[src/rtl/handshake_rr_arbiter.sv]
// handshake_rr_arbiter: packet-locked round-robin N:1 valid/ready arbiter with a registered output stage.
// Define HANDSHAKE_ARB_MAXBURST_EN to release the grant after MAX_BEATS beats even without s_last.
module handshake_rr_arbiter #(
  parameter int unsigned NUM_SRC   = 4,
  parameter int unsigned DATA_BITS = 8,
  parameter int unsigned MAX_BEATS = 16,
  localparam int unsigned SRC_BITS = (NUM_SRC > 1) ? $clog2(NUM_SRC) : 1
) (
  input  logic                         clk,
  input  logic                         rst,
  input  logic [NUM_SRC-1:0]           s_valid,
  output logic [NUM_SRC-1:0]           s_ready,
  input  logic [NUM_SRC*DATA_BITS-1:0] s_data,
  input  logic [NUM_SRC-1:0]           s_last,
  output logic                         m_valid,
  input  logic                         m_ready,
  output logic [DATA_BITS-1:0]         m_data,
  output logic                         m_last,
  output logic [SRC_BITS-1:0]          m_src,
  output logic                         busy
);

  localparam int unsigned CAND_BITS = SRC_BITS + 1;

  typedef enum logic {
    IDLE  = 1'b0,
    GRANT = 1'b1
  } state_e;

  state_e                 state_q, state_d;
  logic [SRC_BITS-1:0]    ptr_q, ptr_d;
  logic [SRC_BITS-1:0]    grant_q, grant_d;
  logic                   m_valid_q, m_valid_d;
  logic [DATA_BITS-1:0]   m_data_q, m_data_d;
  logic                   m_last_q, m_last_d;
  logic [SRC_BITS-1:0]    m_src_q, m_src_d;
  logic                   busy_q, busy_d;

  logic                   rr_found_c;
  logic [SRC_BITS-1:0]    rr_pick_c;
  logic [CAND_BITS-1:0]   cand_c;
  logic                   sel_valid_c;
  logic                   sel_last_c;
  logic [DATA_BITS-1:0]   sel_data_c;
  logic                   out_free_c;
  logic                   take_c;
  logic                   cap_hit_c;
  logic [SRC_BITS-1:0]    next_ptr_c;

  // Round-robin scan starting at ptr, wrapping past NUM_SRC-1.
  always_comb begin
    rr_found_c = 1'b0;
    rr_pick_c  = '0;
    cand_c     = '0;
    for (int unsigned i = 0; i < NUM_SRC; i++) begin
      cand_c = {1'b0, ptr_q} + CAND_BITS'(i);
      if (cand_c >= CAND_BITS'(NUM_SRC)) begin
        cand_c = cand_c - CAND_BITS'(NUM_SRC);
      end
      for (int unsigned j = 0; j < NUM_SRC; j++) begin
        if (!rr_found_c && s_valid[j] && (cand_c == CAND_BITS'(j))) begin
          rr_found_c = 1'b1;
          rr_pick_c  = SRC_BITS'(j);
        end
      end
    end
  end

  // Granted-source mux and ready steering.
  always_comb begin
    sel_valid_c = 1'b0;
    sel_last_c  = 1'b0;
    sel_data_c  = '0;
    s_ready     = '0;
    for (int unsigned j = 0; j < NUM_SRC; j++) begin
      if (grant_q == SRC_BITS'(j)) begin
        sel_valid_c = s_valid[j];
        sel_last_c  = s_last[j];
        sel_data_c  = s_data[j*DATA_BITS +: DATA_BITS];
        s_ready[j]  = (state_q == GRANT) && out_free_c;
      end
    end
  end

  assign out_free_c = !m_valid_q || m_ready;
  assign take_c     = (state_q == GRANT) && sel_valid_c && out_free_c;
  assign next_ptr_c = (grant_q == SRC_BITS'(NUM_SRC - 1)) ? '0 : grant_q + SRC_BITS'(1);

`ifdef HANDSHAKE_ARB_MAXBURST_EN
  localparam int unsigned CNT_BITS = $clog2(MAX_BEATS + 1);

  logic [CNT_BITS-1:0] beat_cnt_q, beat_cnt_d;

  // Beats accepted in the current grant; cleared while idle so each grant starts at zero.
  always_comb begin
    beat_cnt_d = beat_cnt_q;
    if (state_q == IDLE) begin
      beat_cnt_d = '0;
    end else if (take_c) begin
      beat_cnt_d = beat_cnt_q + CNT_BITS'(1);
    end
  end

  always_ff @(posedge clk or negedge rst) begin
    if (!rst) begin
      beat_cnt_q <= '0;
    end else begin
      beat_cnt_q <= beat_cnt_d;
    end
  end

  assign cap_hit_c = take_c && (beat_cnt_q == CNT_BITS'(MAX_BEATS - 1));
`else
  // Burst cap compiled out: grant is held until s_last is accepted.
  assign cap_hit_c = 1'b0 && (MAX_BEATS > 0);
`endif

  // Next-state and output-register logic.
  always_comb begin
    state_d   = state_q;
    ptr_d     = ptr_q;
    grant_d   = grant_q;
    m_valid_d = m_valid_q;
    m_data_d  = m_data_q;
    m_last_d  = m_last_q;
    m_src_d   = m_src_q;

    if (m_valid_q && m_ready) begin
      m_valid_d = 1'b0;
    end

    case (state_q)
      IDLE: begin
        if (rr_found_c) begin
          grant_d = rr_pick_c;
          state_d = GRANT;
        end
      end
      GRANT: begin
        if (take_c) begin
          m_valid_d = 1'b1;
          m_data_d  = sel_data_c;
          m_last_d  = sel_last_c;
          m_src_d   = grant_q;
          if (sel_last_c || cap_hit_c) begin
            ptr_d   = next_ptr_c;
            state_d = IDLE;
          end
        end
      end
      default: state_d = IDLE;
    endcase

    busy_d = (state_d == GRANT);
  end

  always_ff @(posedge clk or negedge rst) begin
    if (!rst) begin
      state_q   <= IDLE;
      ptr_q     <= '0;
      grant_q   <= '0;
      m_valid_q <= 1'b0;
      m_data_q  <= '0;
      m_last_q  <= 1'b0;
      m_src_q   <= '0;
      busy_q    <= 1'b0;
    end else begin
      state_q   <= state_d;
      ptr_q     <= ptr_d;
      grant_q   <= grant_d;
      m_valid_q <= m_valid_d;
      m_data_q  <= m_data_d;
      m_last_q  <= m_last_d;
      m_src_q   <= m_src_d;
      busy_q    <= busy_d;
    end
  end

  assign m_valid = m_valid_q;
  assign m_data  = m_data_q;
  assign m_last  = m_last_q;
  assign m_src   = m_src_q;
  assign busy    = busy_q;

endmodule

[config.mk]
export PLATFORM = ihp-sg13g2
export DESIGN_NAME = handshake_rr_arbiter
export DESIGN_NICKNAME = d
export VERILOG_FILES = /design/src/rtl/handshake_rr_arbiter.sv
export SDC_FILE = /design/constraint.sdc
export NUM_CORES = 1
export LEC_CHECK = 0
export BUFFER_PORTS_ARGS = -buffer_cell sg13g2_buf_2
export CAP_MARGIN = 20
export CORE_UTILIZATION = 47
export CTS_CLUSTER_DIAMETER = 50
export DETAILED_ROUTE_END_ITERATION = 7
export GPL_TIMING_DRIVEN = 0
export PLACE_DENSITY = 0.81
export SETUP_SLACK_MARGIN = 0.02
export SLEW_MARGIN = 10
export SYNTH_ARGS = -nofsm -noshare
export SYNTH_HDL_FRONTEND = slang
export SYNTH_SLANG_ARGS = --single-unit
[constraint.sdc]
create_clock -name clk -period 1.35 [get_ports clk]
set_input_delay 0.135 -clock clk [delete_from_list [all_inputs] [get_ports clk]]
set_output_delay 0.135 -clock clk [all_outputs]
set_load 0.02 [all_outputs]
# Yosys cells after proc, flatten, opt, wreduce, memory -nomap -nowiden
# Index checks and enable logic that the tools add are counted.
# word_totals
ff_bits	17
input_bits	43
output_inout_bits	17
elab_cells	154
# op_classes
n_addsub	8
n_lt_le_gt_ge	4
eq_ne	15
muxes	59
bitwise	1
reduce_logical	60
# op_table
operator	n
1-bit logical AND	35
1-bit two-way mux	35
8-bit two-way mux	4
2-bit two-way mux	15
3-bit by 2-bit == test with 1-bit output, second input constant	8
1-bit logical NOT	16
3-bit by 1-bit == test with 1-bit output, second input constant	4
3-bit logical NOT	4
3-bit two-way mux	4
3-bit >= comparator, second input constant	3
3-bit subtractor, second input constant	3
2-bit by 2-bit adder with 3-bit output, second input constant	2
2-bit == test, second input constant	2
2-bit AND reduction	2
2-bit by 1-bit adder with 3-bit output, second input constant	1
2-bit by 3-bit >= comparator with 1-bit output, second input constant	1
3-bit AND reduction	1
2-bit by 3-bit subtractor with 3-bit output, second input constant	1
2-bit by 1-bit adder with 2-bit output, second input constant	1
2-bit by 1-bit == test with 1-bit output, second input constant	1
2-bit logical NOT	1
1-bit case mux with 2 select lines	1
1-bit logical OR	1
1-bit NOT	1

# Logic depth before layout (Yosys ltp)
# Gate-level depths: netlist (run 1).
# depth
word_depth	67
ltp_mapped	7
ltp_nobuf	4

# Least setup slack after synthesis (run 1)
# Ideal clock, no wire load.
# synth_timing
path_type	register to register
startpoint	register grant_q[1]
endpoint	register m_data_q[0] (netlist: m_data[0])
setup_ns	0.122
t_arrival_ns	0.919
required_time_ns	1.228
slack_ns	0.309
path_stages_with_launch	7
n_path_buf	3
period_less_slack_ns	1.041
path_cell_list	dfrbpq_1 > buf_16 > mux4_1 > nand3_1 > buf_4 > buf_4 > mux2_1
# synth_via
elab_chain_len	8
elab_cells_between_ends	15
cone_classes	eq/ne: 3; mux: 8; reduce/logical: 4
# synth_rtl
item	line_no	source
from (decl)	32	logic [SRC_BITS-1:0] grant_q, grant_d;
from (signal assigned)	170	grant_q <= grant_d;
2-bit logical NOT	76	if (grant_q == SRC_BITS'(j)) begin
1-bit two-way mux (4 in series)	76	
1-bit logical AND (2 in series)	86	assign take_c = (state_q == GRANT) && sel_valid_c && out_free_c;
2-bit AND reduction (no line)	-	
to (signal assigned)	172	m_data_q <= m_data_d;
to (decl)	34	logic [DATA_BITS-1:0] m_data_q, m_data_d;
# Several ways; a longest one is shown, not always the timed one.
# A chain may end at the register's enable or synchronous reset.

# Worst setup path in the final report (run 1)
# layout_timing
startpoint	register grant_q[1]
endpoint	register m_data_q[1] (netlist: m_data[1])
# Same word-level chain as after synthesis.

==> summary.md, run 1 <==
| Metric | Value |
|---|---|
| VDD IR max | 11480 uV |
| Avg Cell Area, Syn | 21.67 um2 |
| Crit path cell chain | buf_16 -> mux4_1 -> nand3_1 -> buf_4 -> buf_4 -> buf_2 -> mux2_1 |
| LEAKAGE | 97.70 nW |
| Post-Syn Area | 1907 um2 |
| Hold_buf cts | 0 |
| WL final | 4732 um |
| FF-to-FF setup slack | 0.09 ns |
| Initial DRT Pass Iterations | 4 |
| DIE HEIGHT | 98.70 um |
| Vias in the first global route | 938 |
| RSZ-0062 raised after global routing | false |
| Syn Nets | 131 |
| Largest net degree at the start of global routing | 9 |
| Max Slew Vio Count | 0 |
| Final Cycle Share | 0.9337 |
| First-pass GRT wire length | 6904 um |
| Rows | 16 |
| Status | finished, final reports clean |
| Htree depth | 2 |
| Worst hold-check path type | in2async |
| Seq cells post-synth | 17 |
| Utilization after layout | 0.6676 |
| DIE AREA | 9741 um2 |
| Most common cell after layout, fill and taps aside | buf_2 |
| Pwr dens | 1076 nW/um2 |
| FF-to-FF End | m_data[1] |
| Routed Antenna Nets | 0 |
| Critical Path Stages | 7 |
| Setup TNS | 0 ns |
| Total grt overflow | 0 |
| Least-Margin Pin Slew | 0.2409 ns |
| Post-placement cell area | 2478 um2 |
| Layout Nets | 203 |
| Worst path top cell family by delay | buffers and inverters |
| Layout area overhead | 34.16% |
| Critical Path End Type | register |
| Initial antenna violation count | 0 |
| Crit path capture | m_data[1] |
| Mapped Cells | 88 |
| DR vias/cell | 5.832 |
| DRC | 0 |
| Slew Limit Headroom | 0.9039 |
| WL per Instance | 29.39 um |
| Crit path arrival time | 1.33 ns |
| Buffers on Ports | 59 |
| CTS tree | done |
| R2r startpoint | grant_q[1] |
| Final min period | 1.261 ns |
| Dpl ws | 0.03198 ns |
| Seq/Total Area, Yosys | 0.4367 |
| Metal3 WL | 1910 um |
| DRT iter0 DRCs | 92 |
| Root buffer cell | buf_2 |
| Most numerous cell on the critical path | buf_4 |
| Post-route cell area | 2558 um2 |
| Worst R2R Path Depth | 7 |
| Yosys cell types | 21 |
| Critical path's slowest cell | dfrbpq_1 |
| Synth warn | 1 |
| Worst Path Required | 1.42 ns |
| Fin. Hold Viols | 0 |
| I/O pin cnt | 60 |
| Setup WS post-layout | 0.08946 ns |
| DPL Wire Length | 3923 um |
| Initial Util | 0.4976 |
| CP max stage delay | 0.23 ns |
| Startpoint Class | register |
| Share of cells above drive strength 1 | 0.4472 |
| Worst Path Buf+Inv | 4 |
| Maximum root-to-sink buffer count | 2 |
| DR vias | 939 |
| CORE AREA | 3832 um2 |
| Metal2 wire length | 2686 um |
| Final setup violation count | 0 |
| Clock slew seen by the registers of the worst setup and hold paths | 0.06 ns |
| Worst clock skew | 0.005792 ns |
| GP Congestion | 0.4970 |
| Total clock sinks | 17 |
| Highest-count cells in the layout ignoring fill and taps | buf_2, dfrbpq_1, mux2_1 |
| Setup crit start | grant_q[1] |
| Critical Path Fanout Max | 8 |
| Antenna fix cells | 0 |
| Metal4 wire len | 134 um |
| # Taps | 0 |
| All-Layer GR Usage | 0.06866 |
| Horiz. Die Dim | 98.70 um |
| Total CTS buffers | 5 |
| Number of max-cap violations | 0 |
| Pins over their fanout limit | 0 |
| Clock latency on the worst-skew pair | 0.19 ns |
| Critical path class | reg2reg |
| FMAX | 793.3 MHz |
[timing repair]
action                                  in CTS  in global routing
endpoints found under the setup margin       4                  2
resized for setup                            2                  2
setup buffers                                0                  1
[state kept, by name (all words and copies together) (netlist names)]
register and cells:
m_data 8, m_src 2, busy 1, ptr_q 2, grant_q 2, m_last 1
m_valid 1
[through the flow]
stage          std cells  hold slack, ns  power [mW]
3_5_place_dp         152          0.2776       2.543
4_1_cts              160          0.1297       2.747
6_report             161          0.1294       2.753
5_1_grt              161          0.1076       2.892
2_1_floorplan         88          0.2320       2.145
3_3_place_gp         147          0.2730       2.480
[power by group]
part	total, mW	internal, mW	switching, mW
sequential	1.14	1.04	0.101
combinational	1.42	0.809	0.610
clock	0.197	0.0802	0.117
total	2.75	1.93	0.827
[logic make-up after synthesis]
kind of cell    count (synthesis)  share of synthesized area
simple gates                   25                     0.1132
buf+inv                        12                    0.07136
compound gates                 11                    0.05709
flops                          17                     0.4367
mux                            22                     0.3140
xor+xnor                        1                   0.007612
[cell usage after synthesis]
master	count	share of area
dfrbpq_1	17	0.44
mux2_1	12	0.11
mux4_1	10	0.20
nand2_1	7	0.027
inv_1	6	0.017
nor2_1	6	0.023
o21ai_1	5	0.024
a21oi_1	4	0.019
nor3_1	4	0.019
buf_4	3	0.023
buf_1	2	0.0076
nand2b_1	2	0.0095
nand3_1	2	0.0095
a21o_1	1	0.0067
a221oi_1	1	0.0076
and2_1	1	0.0048
buf_16	1	0.024
nand2b_2	1	0.0076
nor4_1	1	0.0057
or4_1	1	0.0076
xor2_1	1	0.0076
[layout make-up]
type,count,area (um2)
multi-input cells,59,938.0
plain buffers,6,105.2
clock inverters,3,16.33
fillers,188,1274
inverters,6,32.66
clock buffers,5,45.36
repair buffers,65,587.9
flip-flops and latches,17,832.8
[worst min-delay path by stage]
stage,startpoint,endpoint,slack (ns),cells after the start
2_1_floorplan,rst,busy,0.23,0
3_3_place_gp,m_src[1],m_src[1],0.27,2
3_5_place_dp,m_src[0],m_src[0],0.28,2
4_1_cts,rst,m_valid,0.13,1
5_1_grt,rst,m_valid,0.11,1
6_report,rst,m_valid,0.13,1
[metal layers]
metal,vias to the layer above,track usage,share of wire
Metal5,-,0,0
Metal4,0,0,0.028
Metal3,25,0.09511,0.40
Metal2,425,0.1920,0.57
Metal1,489,-,-
Note: power is estimated with default switching activity, not from simulation.
==> inputs of run 2 (changes only) <==
--- a/config.mk
+++ b/config.mk
@@ -11,5 +11,4 @@
 export CTS_CLUSTER_DIAMETER = 50
 export DETAILED_ROUTE_END_ITERATION = 7
-export GPL_TIMING_DRIVEN = 0
 export PLACE_DENSITY = 0.81
 export SETUP_SLACK_MARGIN = 0.02
==> constraint.sdc (replaced) <==
create_clock -name clk -period 1.35 [get_ports clk]
set_input_delay 0.0675 -clock clk [delete_from_list [all_inputs] [get_ports clk]]
set_output_delay 0.0675 -clock clk [all_outputs]
set_load 0.02 [all_outputs]
==> summary.md, run 2 (synthesis gave the netlist of run 1 again) <==
| Metric | Value |
|---|---|
| Status | finished, final reports clean (unchanged) |
| DRC | 0 (unchanged) |
| Total CTS buffers | 5 (unchanged) |
| Layout fillers | 186 (was 188) |
| Worst clock skew | 0.007163 ns (was 0.005792 ns) |
| CTS tree | done (unchanged) |
| Layout Nets | 199 (was 203) |
| Routed Antenna Nets | 0 (unchanged) |
| First-pass GRT wire length | 6703 um (was 6904 um) |
| Layout area overhead | 29.12% (was 34.16%) |
| Max reg flops | 8 (unchanged) |
| Final Cycle Share | 0.8560 (was 0.9337) |
| Pins over their fanout limit | 0 (unchanged) |
| All-Layer GR Usage | 0.06667 (was 0.06866) |
| # resized after CTS | 0 (was 2) |
| FMAX | 865.4 MHz (was 793.3 MHz) |
| Highest-count cells in the layout ignoring fill and taps | buf_2, dfrbpq_1, mux2_1 (unchanged) |
| Most common cell after layout, fill and taps aside | buf_2 (unchanged) |
| Initial DRT Pass Iterations | 4 (unchanged) |
| Maximum root-to-sink buffer count | 2 (unchanged) |
| Slew Limit Headroom | 0.9222 (was 0.9039) |
| Hold_buf cts | 0 (unchanged) |
| I/O pin cnt | 60 (unchanged) |
| Crit path arrival time | 1.09 ns (was 1.33 ns) |
| Initial antenna violation count | 0 (unchanged) |
| FF+latch area | 832.8 um2 (unchanged) |
| Vias in the first global route | 959 (was 938) |
| Critical Path End Type | output pin (was register) |
| Root buffer cell | buf_2 (unchanged) |
| Buffers on Ports | 59 (unchanged) |
| Total grt overflow | 0 (unchanged) |
| Critical path class | reg2out (was reg2reg) |
| Worst hold-check path type | in2reg (was in2async) |
| VDD IR max | 7769 uV (was 11480 uV) |
| CP max stage delay | 0.31 ns (was 0.23 ns) |
| RSZ-0062 raised after global routing | false (unchanged) |
| Setup repair bufs after CTS | 0 (unchanged) |
| Clock slew seen by the registers of the worst setup and hold paths | 0.06 ns (about the same) |
| Critical path's slowest cell | dfrbpq_1 (unchanged) |
| DPL Wire Length | 3763 um (was 3923 um) |
| Critical Path Fanout Max | 7 (was 8) |
| Worst Path Required | 1.28 ns (was 1.42 ns) |
| Total chip power | 2.604 mW (was 2.753 mW) |
| Footprint of the multi-input gates | 938.0 um2 (unchanged) |
| Horiz. Die Dim | 98.70 um (unchanged) |
| Final min period | 1.156 ns (was 1.261 ns) |
| DIE AREA | 9741 um2 (unchanged) |
| Rows | 16 (unchanged) |
| Crit path cell chain | buf_1 -> nand3_1 -> nor2_1 -> buf_2 (was buf_16 -> mux4_1 -> nand3_1 -> buf_4 -> buf_4 -> buf_2 -> mux2_1) |
| Startpoint Class | register (unchanged) |
| Least-Margin Pin Slew | 0.1952 ns (was 0.2409 ns) |
| DR vias/cell | 5.599 (was 5.832) |
| Largest net degree at the start of global routing | 9 (unchanged) |
| Clock latency on the worst-skew pair | 0.19 ns (about the same) |
| LEAKAGE | 103.4 nW (was 97.70 nW) |
| Final setup violation count | 0 (unchanged) |
| CORE AREA | 3832 um2 (unchanged) |
| DR vias | 879 (was 939) |
| Total clock sinks | 17 (unchanged) |
| Share of cells above drive strength 1 | 0.4268 (was 0.4472) |
| Initial Util | 0.4976 (unchanged) |
| WL final | 4389 um (was 4732 um) |
| Setup TNS | 0 ns (unchanged) |
| Htree depth | 2 (unchanged) |
| Fin. Hold Viols | 0 (unchanged) |
| Number of max-cap violations | 0 (unchanged) |
| DRT iter0 DRCs | 53 (was 92) |
| Pwr dens | 1058 nW/um2 (was 1076 nW/um2) |
| # Taps | 0 (unchanged) |
| Antenna fix cells | 0 (unchanged) |
| DIE HEIGHT | 98.70 um (unchanged) |
| Max Slew Vio Count | 0 (unchanged) |
| WL per Instance | 27.96 um (was 29.39 um) |
| GP Congestion | 0.4956 (was 0.4970) |
## run 2: final cells by class
cell class,count,area share
clock buffer,5,0.01842
inverter,6,0.01326
timing repair buffer,67,0.2424
multi-input combinational,59,0.3810
clock inverter,3,0.006632
sequential,17,0.3382
## run 2: stage by stage
stage               hold WS (ns)  setup WS [ns]  area, um2  cells  utilization
floorplan                 0.1645         0.3088       1907     88            -
global placement          0.2738         0.3170       2400    149       0.6264
detailed placement        0.2822         0.2490       2400    149       0.6264
CTS                       0.1178         0.1694       2462    157       0.6425
global route              0.1099        0.08150       2462    157       0.6425
finish                    0.1241         0.1944       2462    157       0.6425
## run 2: layer usage
metal	vias to the layer above	wire length [um]	global-route usage
Metal5	-	0	0
Metal3	14	1767	0.09511
Metal1	481	-	-
Metal2	384	2566	0.1828
Metal4	0	55	0
## run 2: power breakdown
part           switching [mW]  total (mW)  internal [mW]
clock                   0.115       0.195         0.0802
sequential              0.132        1.17           1.04
combinational           0.535        1.24          0.706
## run 2: worst paths after layout
check | endpoint | depth (start not counted) | from | slack (ns)
worst max register to register | m_data[1] | 4 | grant_q[1] | 0.22
worst min register to register | m_src[0] | 2 | m_src[0] | 0.30
worst max-delay path | s_ready[1] | 4 | grant_q[0] | 0.19
worst min-delay path | m_valid | 3 | m_ready | 0.12
min in group asynchronous | grant_q[0] | 1 | rst | 0.13
max in group asynchronous | m_data[3] | 2 | rst | 0.96
## run 2: critical path, delay by kind of cell, from the launching register on
kind          cells  cell delay, ns
simple gates      2            0.27
buf+inv           2            0.33
flops             1            0.31
==> inputs of run 3 (changes only) <==
Settings changed: CORE_UTILIZATION 47 to 45, GPL_TIMING_DRIVEN from default to 0, PLACE_DENSITY 0.81 to 0.78.
==> summary.md, run 3 (synthesis gave the netlist of run 1 again) <==
| Metric | Value |
|---|---|
| Initial antenna violation count | 0 (unchanged) |
| Least-Margin Pin Slew | 0.2311 ns (was 0.1952 ns) |
| Metal3 WL | 1985 um (was 1767 um) |
| Clock slew seen by the registers of the worst setup and hold paths | 0.06 ns (about the same) |
| Setup crit start | grant_q[1] (was grant_q[0]) |
| Final min period | 1.249 ns (was 1.156 ns) |
| GP Congestion | 0.4957 (was 0.4956) |
| Antenna fix cells | 0 (unchanged) |
| Hold_buf cts | 0 (unchanged) |
| VDD IR max | 8280 uV (was 7769 uV) |
| Pwr dens | 1073 nW/um2 (was 1058 nW/um2) |
| Status | finished, final reports clean (unchanged) |
| Buffers on Ports | 59 (unchanged) |
| DR vias | 930 (was 879) |
| CP max stage delay | 0.23 ns (was 0.31 ns) |
| Metal4 wire len | 65 um (was 55 um) |
| R2r startpoint | grant_q[1] (unchanged) |
| Horiz. Die Dim | 100.1 um (was 98.70 um) |
| Initial DRT Pass Iterations | 4 (unchanged) |
| Number of max-cap violations | 0 (unchanged) |
| DPL Wire Length | 3965 um (was 3763 um) |
| Most numerous cell on the critical path | buf_4 |
| I/O pin cnt | 60 (unchanged) |
| WL final | 4656 um (was 4389 um) |
| Max Slew Vio Count | 0 (unchanged) |
| Total CTS buffers | 5 (unchanged) |
| DIE AREA | 10020 um2 (was 9741 um2) |
| Setup TNS | 0 ns (unchanged) |
| CORE AREA | 3919 um2 (was 3832 um2) |
| Total clock sinks | 17 (unchanged) |
| Critical path's slowest cell | dfrbpq_1 (unchanged) |
| Most common cell after layout, fill and taps aside | buf_2 (unchanged) |
| Footprint of the multi-input gates | 938.0 um2 (unchanged) |
| Slew Limit Headroom | 0.9078 (was 0.9222) |
| Crit path capture | m_data[5] (was s_ready[1]) |
| Final setup violation count | 0 (unchanged) |
| Rows | 16 (unchanged) |
| Largest net degree at the start of global routing | 9 (unchanged) |
| Layout Nets | 203 (was 199) |
| Final Cycle Share | 0.9249 (was 0.8560) |
| Total grt overflow | 0 (unchanged) |
| WL per Instance | 28.92 um (was 27.96 um) |
| Startpoint Class | register (unchanged) |
| First-pass GRT wire length | 6739 um (was 6703 um) |
| Pins over their fanout limit | 0 (unchanged) |
| Worst Path Required | 1.42 ns (was 1.28 ns) |
| # Taps | 0 (unchanged) |
| DIE HEIGHT | 100.1 um (was 98.70 um) |
| Maximum root-to-sink buffer count | 2 (unchanged) |
| Fin. Hold Viols | 0 (unchanged) |
| Worst clock skew | 0.007323 ns (was 0.007163 ns) |
| # placed instances | 152 (was 149) |
| Non-Filler Instances | 161 (was 157) |
| Crit path cell chain | buf_16 -> mux4_1 -> nand3_1 -> buf_4 -> buf_4 -> buf_2 -> mux2_1 (was buf_1 -> nand3_1 -> nor2_1 -> buf_2) |
| FF-to-FF End | m_data[5] (was m_data[1]) |
| Routed Antenna Nets | 0 (unchanged) |
| Clock latency on the worst-skew pair | 0.19 ns (about the same) |
| Max reg flops | 8 (unchanged) |
| Initial Util | 0.4866 (was 0.4976) |
| DRC | 0 (unchanged) |
| FF-to-FF setup slack | 0.10 ns (was 0.22 ns) |
| Layout area overhead | 34.06% (was 29.12%) |
| Critical Path Fanout Max | 8 (was 7) |
| Critical path class | reg2reg (was reg2out) |
| Worst hold-check path type | in2async (was in2reg) |
| FF+latch area | 832.8 um2 (unchanged) |
| Share of cells above drive strength 1 | 0.4410 (was 0.4268) |
| FMAX | 800.9 MHz (was 865.4 MHz) |
| Worst R2R Path Depth | 7 (was 4) |
| Metal2 wire length | 2599 um (was 2566 um) |
| Layout fillers | 186 (unchanged) |
| DRT iter0 DRCs | 91 (was 53) |
| LEAKAGE | 105.5 nW (was 103.4 nW) |
| Highest-count cells in the layout ignoring fill and taps | buf_2, dfrbpq_1, mux2_1 (unchanged) |
| DR vias/cell | 5.776 (was 5.599) |
| Root buffer cell | buf_2 (unchanged) |
| CTS tree | done (unchanged) |
| RSZ-0062 raised after global routing | false (unchanged) |
| All-Layer GR Usage | 0.06491 (was 0.06667) |
| Htree depth | 2 (unchanged) |
| Vias in the first global route | 936 (was 959) |
| Critical Path End Type | register (was output pin) |
| Crit path arrival time | 1.32 ns (was 1.09 ns) |
[run 3: repair_timing]
| action | CTS | global route |
|---|---|---|
| setup buffers | 0 | 1 |
| setup endpoints to repair | 5 | 2 |
| cloned | 0 | 0 |
| pin swaps | 0 | 1 |
| gates resized for setup | 2 | 1 |
[run 3: final cells by class]
| cell class | instances | area share |
|---|---|---|
| multi-input cells | 59 | 0.3669 |
| plain buffers | 6 | 0.04045 |
| flip-flops and latches | 17 | 0.3258 |
| inverters | 6 | 0.01278 |
| clock inverters | 3 | 0.006388 |
| clock buffers | 5 | 0.01774 |
| repair buffers | 65 | 0.2300 |
[run 3: worst max-delay path, delay by kind of cell, from the launching register on]
family	cells	cell delay (ns)
buffers and inverters	4	0.45
DFF	1	0.23
muxes	2	0.39
and+or+nand+nor	1	0.05
[run 3: report_power, final]
part / switching, mW / internal (mW) / total, mW
Combinational: 0.601 / 0.807 / 1.41
Clock: 0.120 / 0.0803 / 0.200
Sequential: 0.0988 / 1.04 / 1.13
Total: 0.820 / 1.92 / 2.74
[run 3: stage by stage]
stage | hold slack, ns | power (mW) | instance area [um2] | setup WS [ns] | utilization
5_1_grt | 0.02831 | 2.890 | 2556 | 0.04812 | 0.6523
6_report | 0.05057 | 2.742 | 2556 | 0.1014 | 0.6523
3_5_place_dp | 0.2511 | 2.545 | 2478 | 0.02927 | 0.6324
4_1_cts | 0.04889 | 2.751 | 2544 | 0.09241 | 0.6491
3_3_place_gp | 0.2731 | 2.481 | 2442 | 0.2473 | 0.6231
2_1_floorplan | 0.1645 | 2.145 | 1907 | 0.3088 | -
[run 3: worst min-delay path by stage]
| stage | slack (ns) | from | end |
|---|---|---|---|
| 2_1_floorplan | 0.16 | rst | busy |
| 3_3_place_gp | 0.27 | m_src[1] | m_src[1] |
| 3_5_place_dp | 0.25 | rst | m_valid |
| 4_1_cts | 0.05 | rst | m_valid |
| 5_1_grt | 0.03 | rst | m_valid |
| 6_report | 0.05 | rst | m_valid |
[run 3: per-layer routing]
layer | track usage | part of all wire | vias to the layer above
Metal3 | 0.09231 | 0.43 | 19
Metal2 | 0.1782 | 0.56 | 418
Metal1 | - | - | 491
Metal5 | 0 | 0.0013 | -
Metal4 | 0 | 0.014 | 2
